[src/rtl/serial_subtractor.sv]
`default_nettype none
// ============================================================================
// Module   : serial_subtractor
// Brief    : Bit-serial unsigned a - b, LSB first, with start/busy/done handshake.
// Revision : 1.0
// ============================================================================
module serial_subtractor #(
  parameter int WIDTH = 8
) (
  input  logic             clk,
  input  logic             rst_n,
  input  logic             start,
  input  logic [WIDTH-1:0] a,
  input  logic [WIDTH-1:0] b,
  output logic             busy,
  output logic             done,
  output logic [WIDTH-1:0] diff,
  output logic             borrow_out
);

  localparam int               CNT_W    = (WIDTH > 1) ? $clog2(WIDTH) : 1;
  localparam logic [CNT_W-1:0] LAST_BIT = CNT_W'(WIDTH - 1);

  typedef enum logic [1:0] {
    IDLE  = 2'd0,
    SHIFT = 2'd1,
    DONE  = 2'd2
  } state_t;

  state_t           state;
  state_t           state_next;
  logic [WIDTH-1:0] a_sh;
  logic [WIDTH-1:0] b_sh;
  logic [WIDTH-1:0] work;
  logic [WIDTH-1:0] work_next;
  logic             brw;
  logic [CNT_W-1:0] cnt;
  logic             accept;
  logic             last_bit;
  logic             diff_bit;
  logic             brw_next;

  assign last_bit = (cnt == LAST_BIT);

  // Full-subtract of the current operand LSBs with the registered borrow.
  assign diff_bit  = a_sh[0] ^ b_sh[0] ^ brw;
  assign brw_next  = (~a_sh[0] & b_sh[0]) | (~(a_sh[0] ^ b_sh[0]) & brw);
  // Result bits enter from the MSB side so the LSB lands at bit 0 after WIDTH steps.
  assign work_next = (work >> 1) | (WIDTH'(diff_bit) << (WIDTH - 1));

  always_ff @(posedge clk) begin
    if (!rst_n) begin
      state <= IDLE;
    end else begin
      state <= state_next;
    end
  end

  always_comb begin
    state_next = state;
    busy       = 1'b0;
    done       = 1'b0;
    accept     = 1'b0;
    case (state)
      IDLE: begin
        if (start) begin
          accept     = 1'b1;
          state_next = SHIFT;
        end
      end
      SHIFT: begin
        busy = 1'b1;
        if (last_bit) begin
          state_next = DONE;
        end
      end
      DONE: begin
        done = 1'b1;
        if (start) begin
          accept     = 1'b1;
          state_next = SHIFT;
        end else begin
          state_next = IDLE;
        end
      end
      default: state_next = IDLE;
    endcase
  end

  // Working register keeps partial results private; diff/borrow_out load only at completion.
  always_ff @(posedge clk) begin
    if (!rst_n) begin
      a_sh       <= '0;
      b_sh       <= '0;
      work       <= '0;
      brw        <= 1'b0;
      cnt        <= '0;
      diff       <= '0;
      borrow_out <= 1'b0;
    end else if (accept) begin
      a_sh <= a;
      b_sh <= b;
      brw  <= 1'b0;
      cnt  <= '0;
    end else if (state == SHIFT) begin
      a_sh <= a_sh >> 1;
      b_sh <= b_sh >> 1;
      brw  <= brw_next;
      work <= work_next;
      cnt  <= cnt + CNT_W'(1);
      if (last_bit) begin
        diff       <= work_next;
        borrow_out <= brw_next;
      end
    end
  end

endmodule
`default_nettype wire

[config.mk]
export PLATFORM = asap7
export DESIGN_NAME = serial_subtractor
export DESIGN_NICKNAME = d
export VERILOG_FILES = /design/src/rtl/serial_subtractor.sv
export SDC_FILE = /design/constraint.sdc
export NUM_CORES = 1
export LEC_CHECK = 0
export ABC_CLOCK_PERIOD_IN_PS = 160
export BUFFER_PORTS_ARGS = -buffer_cell BUFx2_ASAP7_75t_R
export CORE_MARGIN = 2
export CORE_UTILIZATION = 40
export CORNER = BC
export DETAILED_ROUTE_END_ITERATION = 16
export PLACE_DENSITY_LB_ADDON = 0.3
export SLEW_MARGIN = 20
export SYNTH_ARGS = -nofsm -noshare
export SYNTH_HDL_FRONTEND = slang
export SYNTH_SLANG_ARGS = --single-unit
[constraint.sdc]
# times in ps, capacitances in fF
create_clock -name clk -period 160 [get_ports clk]
set_input_delay 16 -clock clk [delete_from_list [all_inputs] [get_ports clk]]
set_output_delay 16 -clock clk [all_outputs]
set_load 1 [all_outputs]
==> metrics.json, run 1 <==
{
  "run_status": "finished clean",
  "final_number_of_setup_violating_endpoints": 0,
  "worst-setup-path-type": "flop to output pin",
  "start_util": 0.4145,
  "post-dp-hpwl_microns": 355.5,
  "critical-path-top-delay-family": "flip-flops",
  "floorplan.die_area_sq_um": 145.3,
  "post-route-period-util": 0.9793,
  "slowest_stage": "DFFHQNx2_ASAP7_75t_R",
  "maximum_number_of_pins_on_one_net_before_global_route_repair": 22,
  "routed_wire_length_per_instance_microns": 1.609,
  "via_count_of_the_first_global_routing_pass": 1834,
  "crit_required_ps": 144,
  "synthesis.area_per_instance_sq_um": 0.1241,
  "dpl_worst_slack_ps": 4.857,
  "final.min_clock_period_ps": 156.7,
  "leakagePower_nw": 21.43,
  "layout_common_cells": "BUFx2_ASAP7_75t_R, INVx1_ASAP7_75t_R, DFFHQNx1_ASAP7_75t_R",
  "std_cell_rows": 29,
  "fin_total_pwr_uw": 811.8,
  "clockBufferDepth": 2,
  "clock-root-buffer": "BUFx2_ASAP7_75t_R",
  "skew_ps": 3.808,
  "postLayoutSetupSlackWorst_ps": 3.313,
  "clkLatencyLatePin_ps": 39,
  "detail_route.iter0.violations": 93,
  "synthFlopType": "DFFHQNx1_ASAP7_75t_R",
  "max_slew_margin": 0.8169,
  "yosysWarningCount": 1,
  "max-vdd-ir-drop_uv": 6040,
  "critical_path_peak_fanout": 5,
  "timing.critical_path.to_type": "output pin",
  "fp.dieW_microns": 12.05,
  "ys_seq_area_frac": 0.4272,
  "finalNetCount": 286,
  "synth-async-reset-ratio": 0,
  "route.detailed.drc": 0,
  "fin_worst_hold_slack_ps": 0.8949,
  "crit_path_cell_trace": "INVx2, NAND2x2, INVx1, BUFx2",
  "io_pins": 30,
  "netlist_instances": 209,
  "timing.critical_path.slowest_cell_delay_ps": 53,
  "dr_total_vias": 1987,
  "timing.hold.worst.class": "input pin to flop",
  "cp_data_arrival_time_ps": 141,
  "groute.usage.overall": 0.04381,
  "tritoncts_buffer_count": 5,
  "layout-drive-gt1-share": 0.4532,
  "rsz0062_at_grt": "yes",
  "number_of_antenna_diodes": 0,
  "vert_die_dim_microns": 12.05,
  "max_clock_freq_mhz": 6382,
  "grt_remaining_overflow": 0,
  "final-hold-violation-count": 0,
  "final_util": 0.5221,
  "detail_route.first_pass.iterations": 3,
  "final_max_slew_viol_count": 0,
  "numPortBuffers": 29,
  "clock-sinks": 38,
  "h-tree-depth": 2,
  "drv_cap": 0,
  "p_per_area_nw_per_um2": 24840,
  "ys_seq_elements": 38,
  "worst_slew_pin_slew_ps": 58.58,
  "placeableCoreArea_sq_um": 62.58,
  "worst_setup_path_start_kind": "flop",
  "synthDistinctLibCells": 21,
  "synthToLayoutAreaGrowth_pct": 25.97,
  "grt_pass1_wl_microns": 864,
  "drt_wirelength_microns": 523,
  "cp.buffers_inverters": 3,
  "final_common_cell": "BUFx2_ASAP7_75t_R",
  "mappedNetlistNets": 229,
  "worst_setup_hold_path_clk_slew_ps": 26,
  "mappedNetlistArea_sq_um": 25.94,
  "routabilityCongestion": 0.5106,
  "ant_nets": 0,
  "tritoncts": "built",
  "post_drt_via_cell_ratio": 6.114
}
-- power by group --
part	total (mW)	internal [mW]	switching, mW
Sequential	0.396	0.387	0.00891
Combinational	0.160	0.0894	0.0701
Clock	0.256	0.130	0.126
Total	0.812	0.607	0.205
-- layout make-up --
type,count,area [sq um]
sequential,38,11.10
clock inverter,1,0.07290
multi-input combinational,114,11.72
tap,58,1.691
fill,333,29.90
clock buffer,7,0.8311
inverter,40,1.764
timing repair buffer,67,5.497
-- cell usage after synthesis (2+ instances only) --
cell	instances	area, sq um
OR3x1_ASAP7_75t_R	15	1.312
AND2x2_ASAP7_75t_R	17	1.487
DFFHQNx1_ASAP7_75t_R	38	11.08
INVx1_ASAP7_75t_R	39	1.706
OA21x2_ASAP7_75t_R	3	0.3062
NAND2x1_ASAP7_75t_R	4	0.3499
OR4x1_ASAP7_75t_R	10	1.021
AO32x1_ASAP7_75t_R	14	1.633
OA211x2_ASAP7_75t_R	21	2.449
AND3x1_ASAP7_75t_R	3	0.2624
BUFx2_ASAP7_75t_R	10	0.7290
BUFx3_ASAP7_75t_R	3	0.2624
BUFx5_ASAP7_75t_R	2	0.2333
AO21x1_ASAP7_75t_R	22	1.925
AO31x2_ASAP7_75t_R	2	0.4666
-- state kept, by name, summed over array words and instances (netlist names) --
signal      count
a_sh            8
b_sh            8
diff            8
work            7
cnt             3
state           2
borrow_out      1
brw             1
-- routing by layer --
layer	vias to the layer above	routed length, microns	track usage
M7	-	0	0
M6	0	0	0
M5	0	22	0.01663
M4	23	53	0.01673
M3	111	240	0.07928
M2	1019	207	0.1012
M1	834	-	-
-- per-stage QoR --
stage | instance area (sq um) | setup TNS, ps | instances
6_report | 32.67 | 0 | 325
2_1_floorplan | 25.94 | 0 | 209
4_1_cts | 31.94 | 0 | 318
5_1_grt | 32.67 | -2.850 | 325
3_5_place_dp | 29.54 | 0 | 291
3_3_place_gp | 29.54 | 0 | 291
-- path summary, 6_finish.rpt --
check	from	end	slack [ps]	cells past startpoint
worst max-delay path	state[0]$_SDFFE_PN0P_	busy	3	4
worst min-delay path	rst_n	a_sh[0]$_SDFFE_PN0P_	0.9	2
worst max register to register	cnt[1]$_SDFFE_PP0P_	borrow_out$_SDFFE_PN0P_	7	3
worst min register to register	work[7]$_SDFFE_PN0P_	work[6]$_SDFFE_PN0P_	50	2
-- kinds of logic after synthesis --
logic type / share of synthesized area
AOI/OAI and AO/OA: 0.2614
adders and majority gates: 0.007870
buffers and inverters: 0.1254
DFF: 0.4272
and+or+nand+nor: 0.1782
-- what timing repair did --
action / CTS / global route
endpoints found under the hold margin: 15 / 0
pin swaps: 1 / 0
setup buffers: 3 / 6
resized for setup: 2 / 3
hold buffers: 15 / 0
gates cloned: 1 / 1
endpoints found under the setup margin: 2 / 2
(Power assumes the default switching activity.)
==> run 2, diff against run 1 <==
Settings changed: CTS_BUF_LIST set to BUFx4_ASAP7_75t_R BUFx8_ASAP7_75t_R BUFx16f_ASAP7_75t_R.
==> run 2 against run 1 <==
- worst setup slack improved by 1.7 ps
- worst hold slack improved by 3.2 ps
- non-clock buffer count decreased by 2
- cell count decreased by 0.62%
- design area decreased by 1.4%
- total power decreased by 6.1%
- first-iteration DRC count decreased by 18%
- routed wire length decreased by 0.57%
==> metrics.json, run 2 (synthesized netlist as in run 1, its figures left out) <==
{
  "synthToLayoutAreaGrowth_pct": 24.17,
  "post_layout_nonfiller_instances": {"value": 323, "change": "-0.62%"},
  "timing.rr.start": "cnt[1]$_SDFFE_PP0P_",
  "tritoncts_buffer_count": {"value": 5, "change": "unchanged"},
  "post-dp-hpwl": {"value": 355.5, "unit": "microns", "change": "unchanged"},
  "post-route-period-util": {"value": 0.9686, "change": "-0.01072"},
  "max_slew_margin": {"value": 0.8189, "change": "+0.001921"},
  "dr_total_vias": {"value": 1988, "change": "+0.050%"},
  "floorplan.die_area": {"value": 145.3, "unit": "sq um", "change": "unchanged"},
  "rr_endpoint": "borrow_out$_SDFFE_PN0P_",
  "drt_wirelength": {"value": 520, "unit": "microns", "change": "-0.57%"},
  "rsz0062_at_grt": "no",
  "route.detailed.drc": {"value": 0, "change": "unchanged"},
  "routed_wire_length_per_instance": {"value": 1.610, "unit": "microns", "change": "about the same"},
  "detail_route.first_pass.iterations": {"value": 2, "change": "-1"},
  "ff2ff_path_depth": {"value": 3, "change": "unchanged"},
  "vert_die_dim": {"value": 12.05, "unit": "microns", "change": "unchanged"},
  "leakagePower": {"value": 20.81, "unit": "nW", "change": "-2.9%"},
  "cell_count_post_placement": {"value": 291, "change": "unchanged"},
  "io_pins": {"value": 30, "change": "unchanged"},
  "final_common_cell": "BUFx2_ASAP7_75t_R",
  "grt_pass1_wl": {"value": 873, "unit": "microns", "change": "+1.0%"},
  "worst_setup_path_start_kind": "flop",
  "final-hold-violation-count": {"value": 0, "change": "unchanged"},
  "finalNetCount": {"value": 284, "change": "-0.70%"},
  "std_cell_rows": {"value": 29, "change": "unchanged"},
  "max-vdd-ir-drop": {"value": 4744, "unit": "uV", "change": "-21%"},
  "post_drt_via_cell_ratio": {"value": 6.155, "change": "+0.67%"},
  "ff2ff_setup_slack": {"value": 9, "unit": "ps", "change": "+2 ps"},
  "drv_cap": {"value": 0, "change": "unchanged"},
  "skew": {"value": 2.639, "unit": "ps", "change": "-1.169 ps"},
  "whs_path_depth": {"value": 3, "change": "+1"},
  "detail_route.iter0.violations": {"value": 76, "change": "-18%"},
  "critical_path_peak_fanout": {"value": 4, "change": "-1"},
  "m4WireLength": {"value": 43, "unit": "microns", "change": "-19%"},
  "timing.hold.worst.class": "input pin to flop",
  "worst_slew_pin_slew": {"value": 57.96, "unit": "ps", "change": "-0.6150 ps"},
  "timing.critical_path.to_type": "output pin",
  "groute.usage.overall": {"value": 0.04433, "change": "+0.0005160"},
  "via_count_of_the_first_global_routing_pass": {"value": 1851, "change": "+0.93%"},
  "final_number_of_setup_violating_endpoints": {"value": 0, "change": "unchanged"},
  "crit_required": {"value": 144, "unit": "ps", "change": "about the same"},
  "grt_remaining_overflow": {"value": 0, "change": "unchanged"},
  "top_regs": "a_sh (8), b_sh (8), diff (8)",
  "h-tree-depth": {"value": 2, "change": "unchanged"},
  "layout_common_cells": "BUFx2_ASAP7_75t_R, INVx1_ASAP7_75t_R, DFFHQNx1_ASAP7_75t_R",
  "start_util": {"value": 0.4145, "change": "unchanged"},
  "final.min_clock_period": {"value": 155.0, "unit": "ps", "change": "-1.716 ps"},
  "ant_nets": {"value": 0, "change": "unchanged"},
  "routabilityCongestion": {"value": 0.5106, "change": "unchanged"},
  "run_status": "finished clean",
  "p_per_area": {"value": 23670, "unit": "nW/um^2", "change": "-4.7%"},
  "max_clock_freq": {"value": 6453, "unit": "MHz", "change": "+1.1%"},
  "clock-sinks": {"value": 38, "change": "unchanged"},
  "clkLatencyLatePin": {"value": 42, "unit": "ps", "change": "+3 ps"},
  "number_of_antenna_diodes": {"value": 0, "change": "unchanged"},
  "cp_data_arrival_time": {"value": 139, "unit": "ps", "change": "-2 ps"},
  "worst-setup-path-type": "flop to output pin",
  "maximum_number_of_pins_on_one_net_before_global_route_repair": {"value": 22, "change": "unchanged"},
  "worst_setup_hold_path_clk_slew": {"value": 18, "unit": "ps", "change": "-9 ps"},
  "clock-root-buffer": "BUFx4_ASAP7_75t_R",
  "hold_start": "a[7]",
  "final_max_slew_viol_count": {"value": 0, "change": "unchanged"},
  "fp.dieW": {"value": 12.05, "unit": "microns", "change": "unchanged"},
  "clockBufferDepth": {"value": 2, "change": "unchanged"},
  "wl_m3": {"value": 236, "unit": "microns", "change": "-1.7%"},
  "hold_path_end": "a_sh[7]$_SDFFE_PN0P_",
  "totalNegativeSetupSlack": {"value": 0, "unit": "ps", "change": "unchanged"},
  "numPortBuffers": {"value": 29, "change": "unchanged"},
  "placeableCoreArea": {"value": 62.58, "unit": "sq um", "change": "unchanged"},
  "tritoncts": "built",
  "layout-drive-gt1-share": {"value": 0.4491, "change": "-0.004127"},
  "detailed_routing_wirelength_on_m2": {"value": 216, "unit": "microns", "change": "+4.3%"}
}
run 2: cell types whose count changed in the layout (fill, tap and decap cells not counted), sizes merged:
cell  delta
BUF      -4
INV      +2
run 2: worst max-delay path by stage:
| stage | start | endpoint | cells after the start |
|---|---|---|---|
| 6_report | state[0]$_SDFFE_PN0P_ | busy | 4 |
| 5_1_grt | state[0]$_SDFFE_PN0P_ | busy | 4 |
| 4_1_cts | state[1]$_SDFFE_PN0P_ | busy | 4 |
| 3_5_place_dp | b_sh[0]$_SDFFE_PN0P_ | diff[7]$_SDFFE_PN0P_ | 4 |
| 3_3_place_gp | cnt[1]$_SDFFE_PP0P_ | diff[7]$_SDFFE_PN0P_ | 3 |
| 2_1_floorplan | cnt[0]$_SDFFE_PP0P_ | diff[7]$_SDFFE_PN0P_ | 4 |
run 2: area by class of cell:
cell class	instances	area [sq um]
Timing Repair Buffer	65	5.293
Sequential cell	38	11.10
Inverter	40	1.764
Tap cell	58	1.691
Clock buffer	5	0.5103
Clock inverter	3	0.1895
Multi-Input combinational cell	114	11.66
Fill cell	342	30.37
run 2: where the power goes:
group / leakage (nW) / switching, mW / internal (mW)
Sequential: 6.23 / 0.00868 / 0.388
Clock: 0.495 / 0.124 / 0.0824
Combinational: 14.1 / 0.0700 / 0.0886
run 2: critical path, cell delays in order (launching register included):
cell and delay, ps:
DFFHQNx2_ASAP7_75t_R 50, INVx2_ASAP7_75t_R 14, NAND2x2_ASAP7_75t_R 13, INVx1_ASAP7_75t_R 6, BUFx2_ASAP7_75t_R 14
run 2: timing repair:
action / 4_1_cts / 5_1_grt
setup buffers: 4 / 3
pin swaps: 1 / 0
gates resized for setup: 2 / 0
endpoints found under the hold margin: 16 / 1
setup endpoints to repair: 2 / 2
gates cloned: 1 / 0
hold buffers: 16 / 1
run 2: metal layers:
metal,global-route usage,part of all wire,vias to the layer above
M6,0,0,0
M1,-,-,830
M3,0.08154,0.45,105
M4,0.01484,0.083,23
M5,0.01829,0.044,0
M7,0,0,-
M2,0.1015,0.42,1030
run 2: metrics by stage:
step                setup slack (ps)    util  cell area (sq um)  hold slack [ps]  total power [mW]
global route                  0.1364  0.5147              32.21            3.350            0.7861
CTS                            1.260  0.5107              31.96           0.7949            0.7656
detailed placement             4.857  0.4720              29.54            38.58            0.5523
floorplan                      12.30       -              25.94            27.08            0.5263
finish                         5.029  0.5147              32.21            4.116            0.7624
global placement               7.223  0.4720              29.54            38.61            0.5517
==> run 3, diff against run 2 <==
Settings changed: ABC_CLOCK_PERIOD_IN_PS 160 to 147, PLACE_DENSITY_LB_ADDON 0.3 to 0.25.
Clock period 160 ps to 147 ps, I/O delays scaled along.
==> run 3 against run 2 <==
- the flow now finishes with violations (setup timing)
- first-iteration DRC count up 33%
- global-route usage is 0.15 points higher
- routed wire length grew 4.0%
- non-clock buffer count rose by 8
- clock power increased by 19%
- combinational power increased by 17%
- design area up 5.0%
- via count up 5.1%
- core utilization increased by 2.6 points
- sequential power up 8.8%
- count of clock-buffer cells in the layout increased by 1
- total power is 13% higher
==> metrics.json, run 3 (synthesized netlist as in run 1, its figures left out) <==
{
  "run_status": "finished with violations",
  "violations": "setup timing",
  "rsz0062_at_grt": "yes",
  "final_max_slew_viol_count": {"value": 0, "change": "unchanged"},
  "crit_path_cell_trace": "BUFx6f, AND2x4, BUFx6f",
  "cp_common_cell": "BUFx6f_ASAP7_75t_R",
  "max_slew_margin": {"value": 0.8360, "change": "+0.01717"},
  "timing.critical_path.slowest_cell_delay": {"value": 52, "unit": "ps", "change": "+3 ps"},
  "post_drt_via_cell_ratio": {"value": 6.330, "change": "+2.9%"},
  "top_regs": "a_sh (8), b_sh (8), diff (8)",
  "clock-root-buffer": "BUFx4_ASAP7_75t_R",
  "placeableCoreArea": {"value": 62.58, "unit": "sq um", "change": "unchanged"},
  "hold_start": "a[7]",
  "max-vdd-ir-drop": {"value": 6055, "unit": "uV", "change": "+28%"},
  "layout_common_cells": "BUFx2_ASAP7_75t_R, INVx1_ASAP7_75t_R, DFFHQNx1_ASAP7_75t_R",
  "totalNegativeSetupSlack": {"value": -55.47, "unit": "ps", "change": "-55.47 ps"},
  "skew": {"value": 2.624, "unit": "ps", "change": "-0.01436 ps"},
  "register_area": {"value": 11.10, "unit": "sq um", "change": "unchanged"},
  "numPortBuffers": {"value": 29, "change": "unchanged"},
  "ff2ff_path_depth": {"value": 5, "change": "+2"},
  "post-dp-hpwl": {"value": 367, "unit": "microns", "change": "+3.2%"},
  "final_util": {"value": 0.5403, "change": "+0.02563"},
  "timing.hold.worst.class": "input pin to flop",
  "routed_wire_length_per_instance": {"value": 1.639, "unit": "microns", "change": "+1.8%"},
  "drv_cap": {"value": 0, "change": "unchanged"},
  "crit_required": {"value": 132, "unit": "ps", "change": "-12 ps"},
  "leakagePower": {"value": 23.20, "unit": "nW", "change": "+12%"},
  "synthToLayoutAreaGrowth_pct": 30.35,
  "ff2ff_setup_slack": {"value": -6, "unit": "ps", "change": "-15 ps"},
  "worst-setup-path-type": "flop to output pin",
  "timing.critical_path.to_type": "output pin",
  "clockBufferDepth": {"value": 2, "change": "unchanged"},
  "groute.usage.overall": {"value": 0.04582, "change": "+0.001495"},
  "post-route-period-util": 1.046,
  "final_common_cell": "BUFx2_ASAP7_75t_R",
  "fillerInstances": {"value": 363, "change": "+6.1%"},
  "cp_data_arrival_time": {"value": 139, "unit": "ps", "change": "about the same"},
  "postLayoutSetupSlackWorst": {"value": -6.735, "unit": "ps", "change": "-11.76 ps"},
  "vert_die_dim": {"value": 12.05, "unit": "microns", "change": "unchanged"},
  "io_pins": {"value": 30, "change": "unchanged"},
  "placedInstanceArea": {"value": 30.12, "unit": "sq um", "change": "+2.0%"},
  "cell_count_post_placement": {"value": 297, "change": "+2.1%"},
  "clock-sinks": {"value": 38, "change": "unchanged"},
  "ant_nets": {"value": 0, "change": "unchanged"},
  "worst_setup_hold_path_clk_slew": {"value": 17, "unit": "ps", "change": "about the same"},
  "slowest_stage": "DFFHQNx2_ASAP7_75t_R",
  "layout-drive-gt1-share": {"value": 0.4669, "change": "+0.01786"},
  "drt_wirelength": {"value": 541, "unit": "microns", "change": "+4.0%"},
  "dpl_worst_slack": {"value": -1.731, "unit": "ps", "change": "-6.589 ps"},
  "hold_path_end": "a_sh[7]$_SDFFE_PN0P_",
  "worst_setup_path_start_kind": "flop",
  "detail_route.first_pass.iterations": {"value": 4, "change": "+2"},
  "critical_path_peak_fanout": {"value": 4, "change": "unchanged"},
  "clkLatencyLatePin": {"value": 42, "unit": "ps", "change": "about the same"},
  "h-tree-depth": {"value": 2, "change": "unchanged"},
  "max_clock_freq_mhz": 6505,
  "maximum_number_of_pins_on_one_net_before_global_route_repair": {"value": 21, "change": "-4.5%"},
  "post_layout_nonfiller_instances": {"value": 330, "change": "+2.2%"},
  "detail_route.iter0.violations": {"value": 101, "change": "+33%"},
  "number_of_antenna_diodes": {"value": 0, "change": "unchanged"},
  "cp.buffers_inverters": {"value": 2, "change": "-1"},
  "final.min_clock_period_ps": 153.7,
  "rr_endpoint": "diff[6]$_SDFFE_PN0P_",
  "routabilityCongestion": {"value": 0.5325, "change": "+4.3%"},
  "multi_input_comb_area": {"value": 11.84, "unit": "sq um", "change": "+1.5%"},
  "finalNetCount": {"value": 292, "change": "+2.8%"},
  "floorplan.die_area": {"value": 145.3, "unit": "sq um", "change": "unchanged"},
  "final-hold-violation-count": {"value": 0, "change": "unchanged"},
  "p_per_area": {"value": 25590, "unit": "nW/um^2", "change": "+8.1%"},
  "grt_remaining_overflow": {"value": 0, "change": "unchanged"},
  "grt_pass1_wl": {"value": 891, "unit": "microns", "change": "+2.1%"},
  "tritoncts": "built",
  "whs_path_depth": {"value": 3, "change": "unchanged"},
  "dr_total_vias": {"value": 2089, "change": "+5.1%"},
  "worst_slew_pin_slew": {"value": 52.47, "unit": "ps", "change": "-5.494 ps"},
  "start_util": {"value": 0.4145, "change": "unchanged"},
  "route.detailed.drc": {"value": 0, "change": "unchanged"},
  "tritoncts_buffer_count": {"value": 5, "change": "unchanged"},
  "final_number_of_setup_violating_endpoints": {"value": 11, "change": "+11"},
  "timing.rr.start": "state[1]$_SDFFE_PN0P_",
  "fp.dieW": {"value": 12.05, "unit": "microns", "change": "unchanged"},
  "critical-path-top-delay-family": "flip-flops",
  "std_cell_rows": {"value": 29, "change": "unchanged"},
  "final_design_area_no_fill": {"value": 33.81, "unit": "sq um", "change": "+5.0%"},
  "via_count_of_the_first_global_routing_pass": {"value": 1928, "change": "+4.2%"}
}
==> run 3: timing repair <==
item                       4_1_cts  5_1_grt
pin swaps                        2        4
hold buffers                    15        1
setup endpoints to repair        2       31
hold endpoints to repair        15        1
cloned                           0        0
setup buffers                    7        3
resized for setup               12        9
==> run 3: tightest hold or removal path, delay by kind of cell <==
kind	cells	cell delay (ps)
buffers and inverters	2	22
AO/OA/AOI/OAI	1	21
==> run 3: how the worst max path moves through the flow <==
| stage | slack [ps] | start | to | depth (start not counted) |
|---|---|---|---|---|
| global placement | 0.5 | b_sh[0]$_SDFFE_PN0P_ | diff[7]$_SDFFE_PN0P_ | 4 |
| floorplan | 0.001 | cnt[0]$_SDFFE_PP0P_ | diff[7]$_SDFFE_PN0P_ | 4 |
| detailed placement | -2 | b_sh[0]$_SDFFE_PN0P_ | diff[7]$_SDFFE_PN0P_ | 4 |
| finish | -7 | state[0]$_SDFFE_PN0P_ | done | 3 |
| CTS | -8 | state[1]$_SDFFE_PN0P_ | done | 4 |
| global route | -11 | state[1]$_SDFFE_PN0P_ | busy | 4 |
==> run 3: through the flow <==
step                      total power, mW  hold WS [ps]
final                              0.8652         3.960
after global routing               0.8891         3.200
after CTS                          0.8571        0.8256
after detailed placement           0.6030         37.40
after global placement             0.6026         37.31
after floorplan                    0.5728         25.78
==> run 3: routing by layer <==
metal  vias to the layer above  track usage  part of all wire  wire length [microns]
M4                          22      0.01781             0.089                     48
M1                         845            -                 -                      -
M7                           -            0                 0                      0
M2                        1120      0.09998              0.40                    215
M3                         102      0.08564              0.46                    249
M5                           0      0.02023             0.050                     27
M6                           0            0                 0                      0
==> run 3: layout make-up <==
cell class / count / area share
clock inverters: 1 / 0.002156
multi-input cells: 114 / 0.3502
flip-flops and latches: 38 / 0.3282
well taps: 58 / 0.05002
inverters: 40 / 0.05304
clock buffers: 6 / 0.02027
repair buffers: 73 / 0.1962
==> run 3: power breakdown <==
group          switching (mW)  leakage [nW]  internal, mW
Clock                   0.131         0.582         0.116
Combinational          0.0789          16.4         0.107
Sequential            0.00953          6.23         0.423
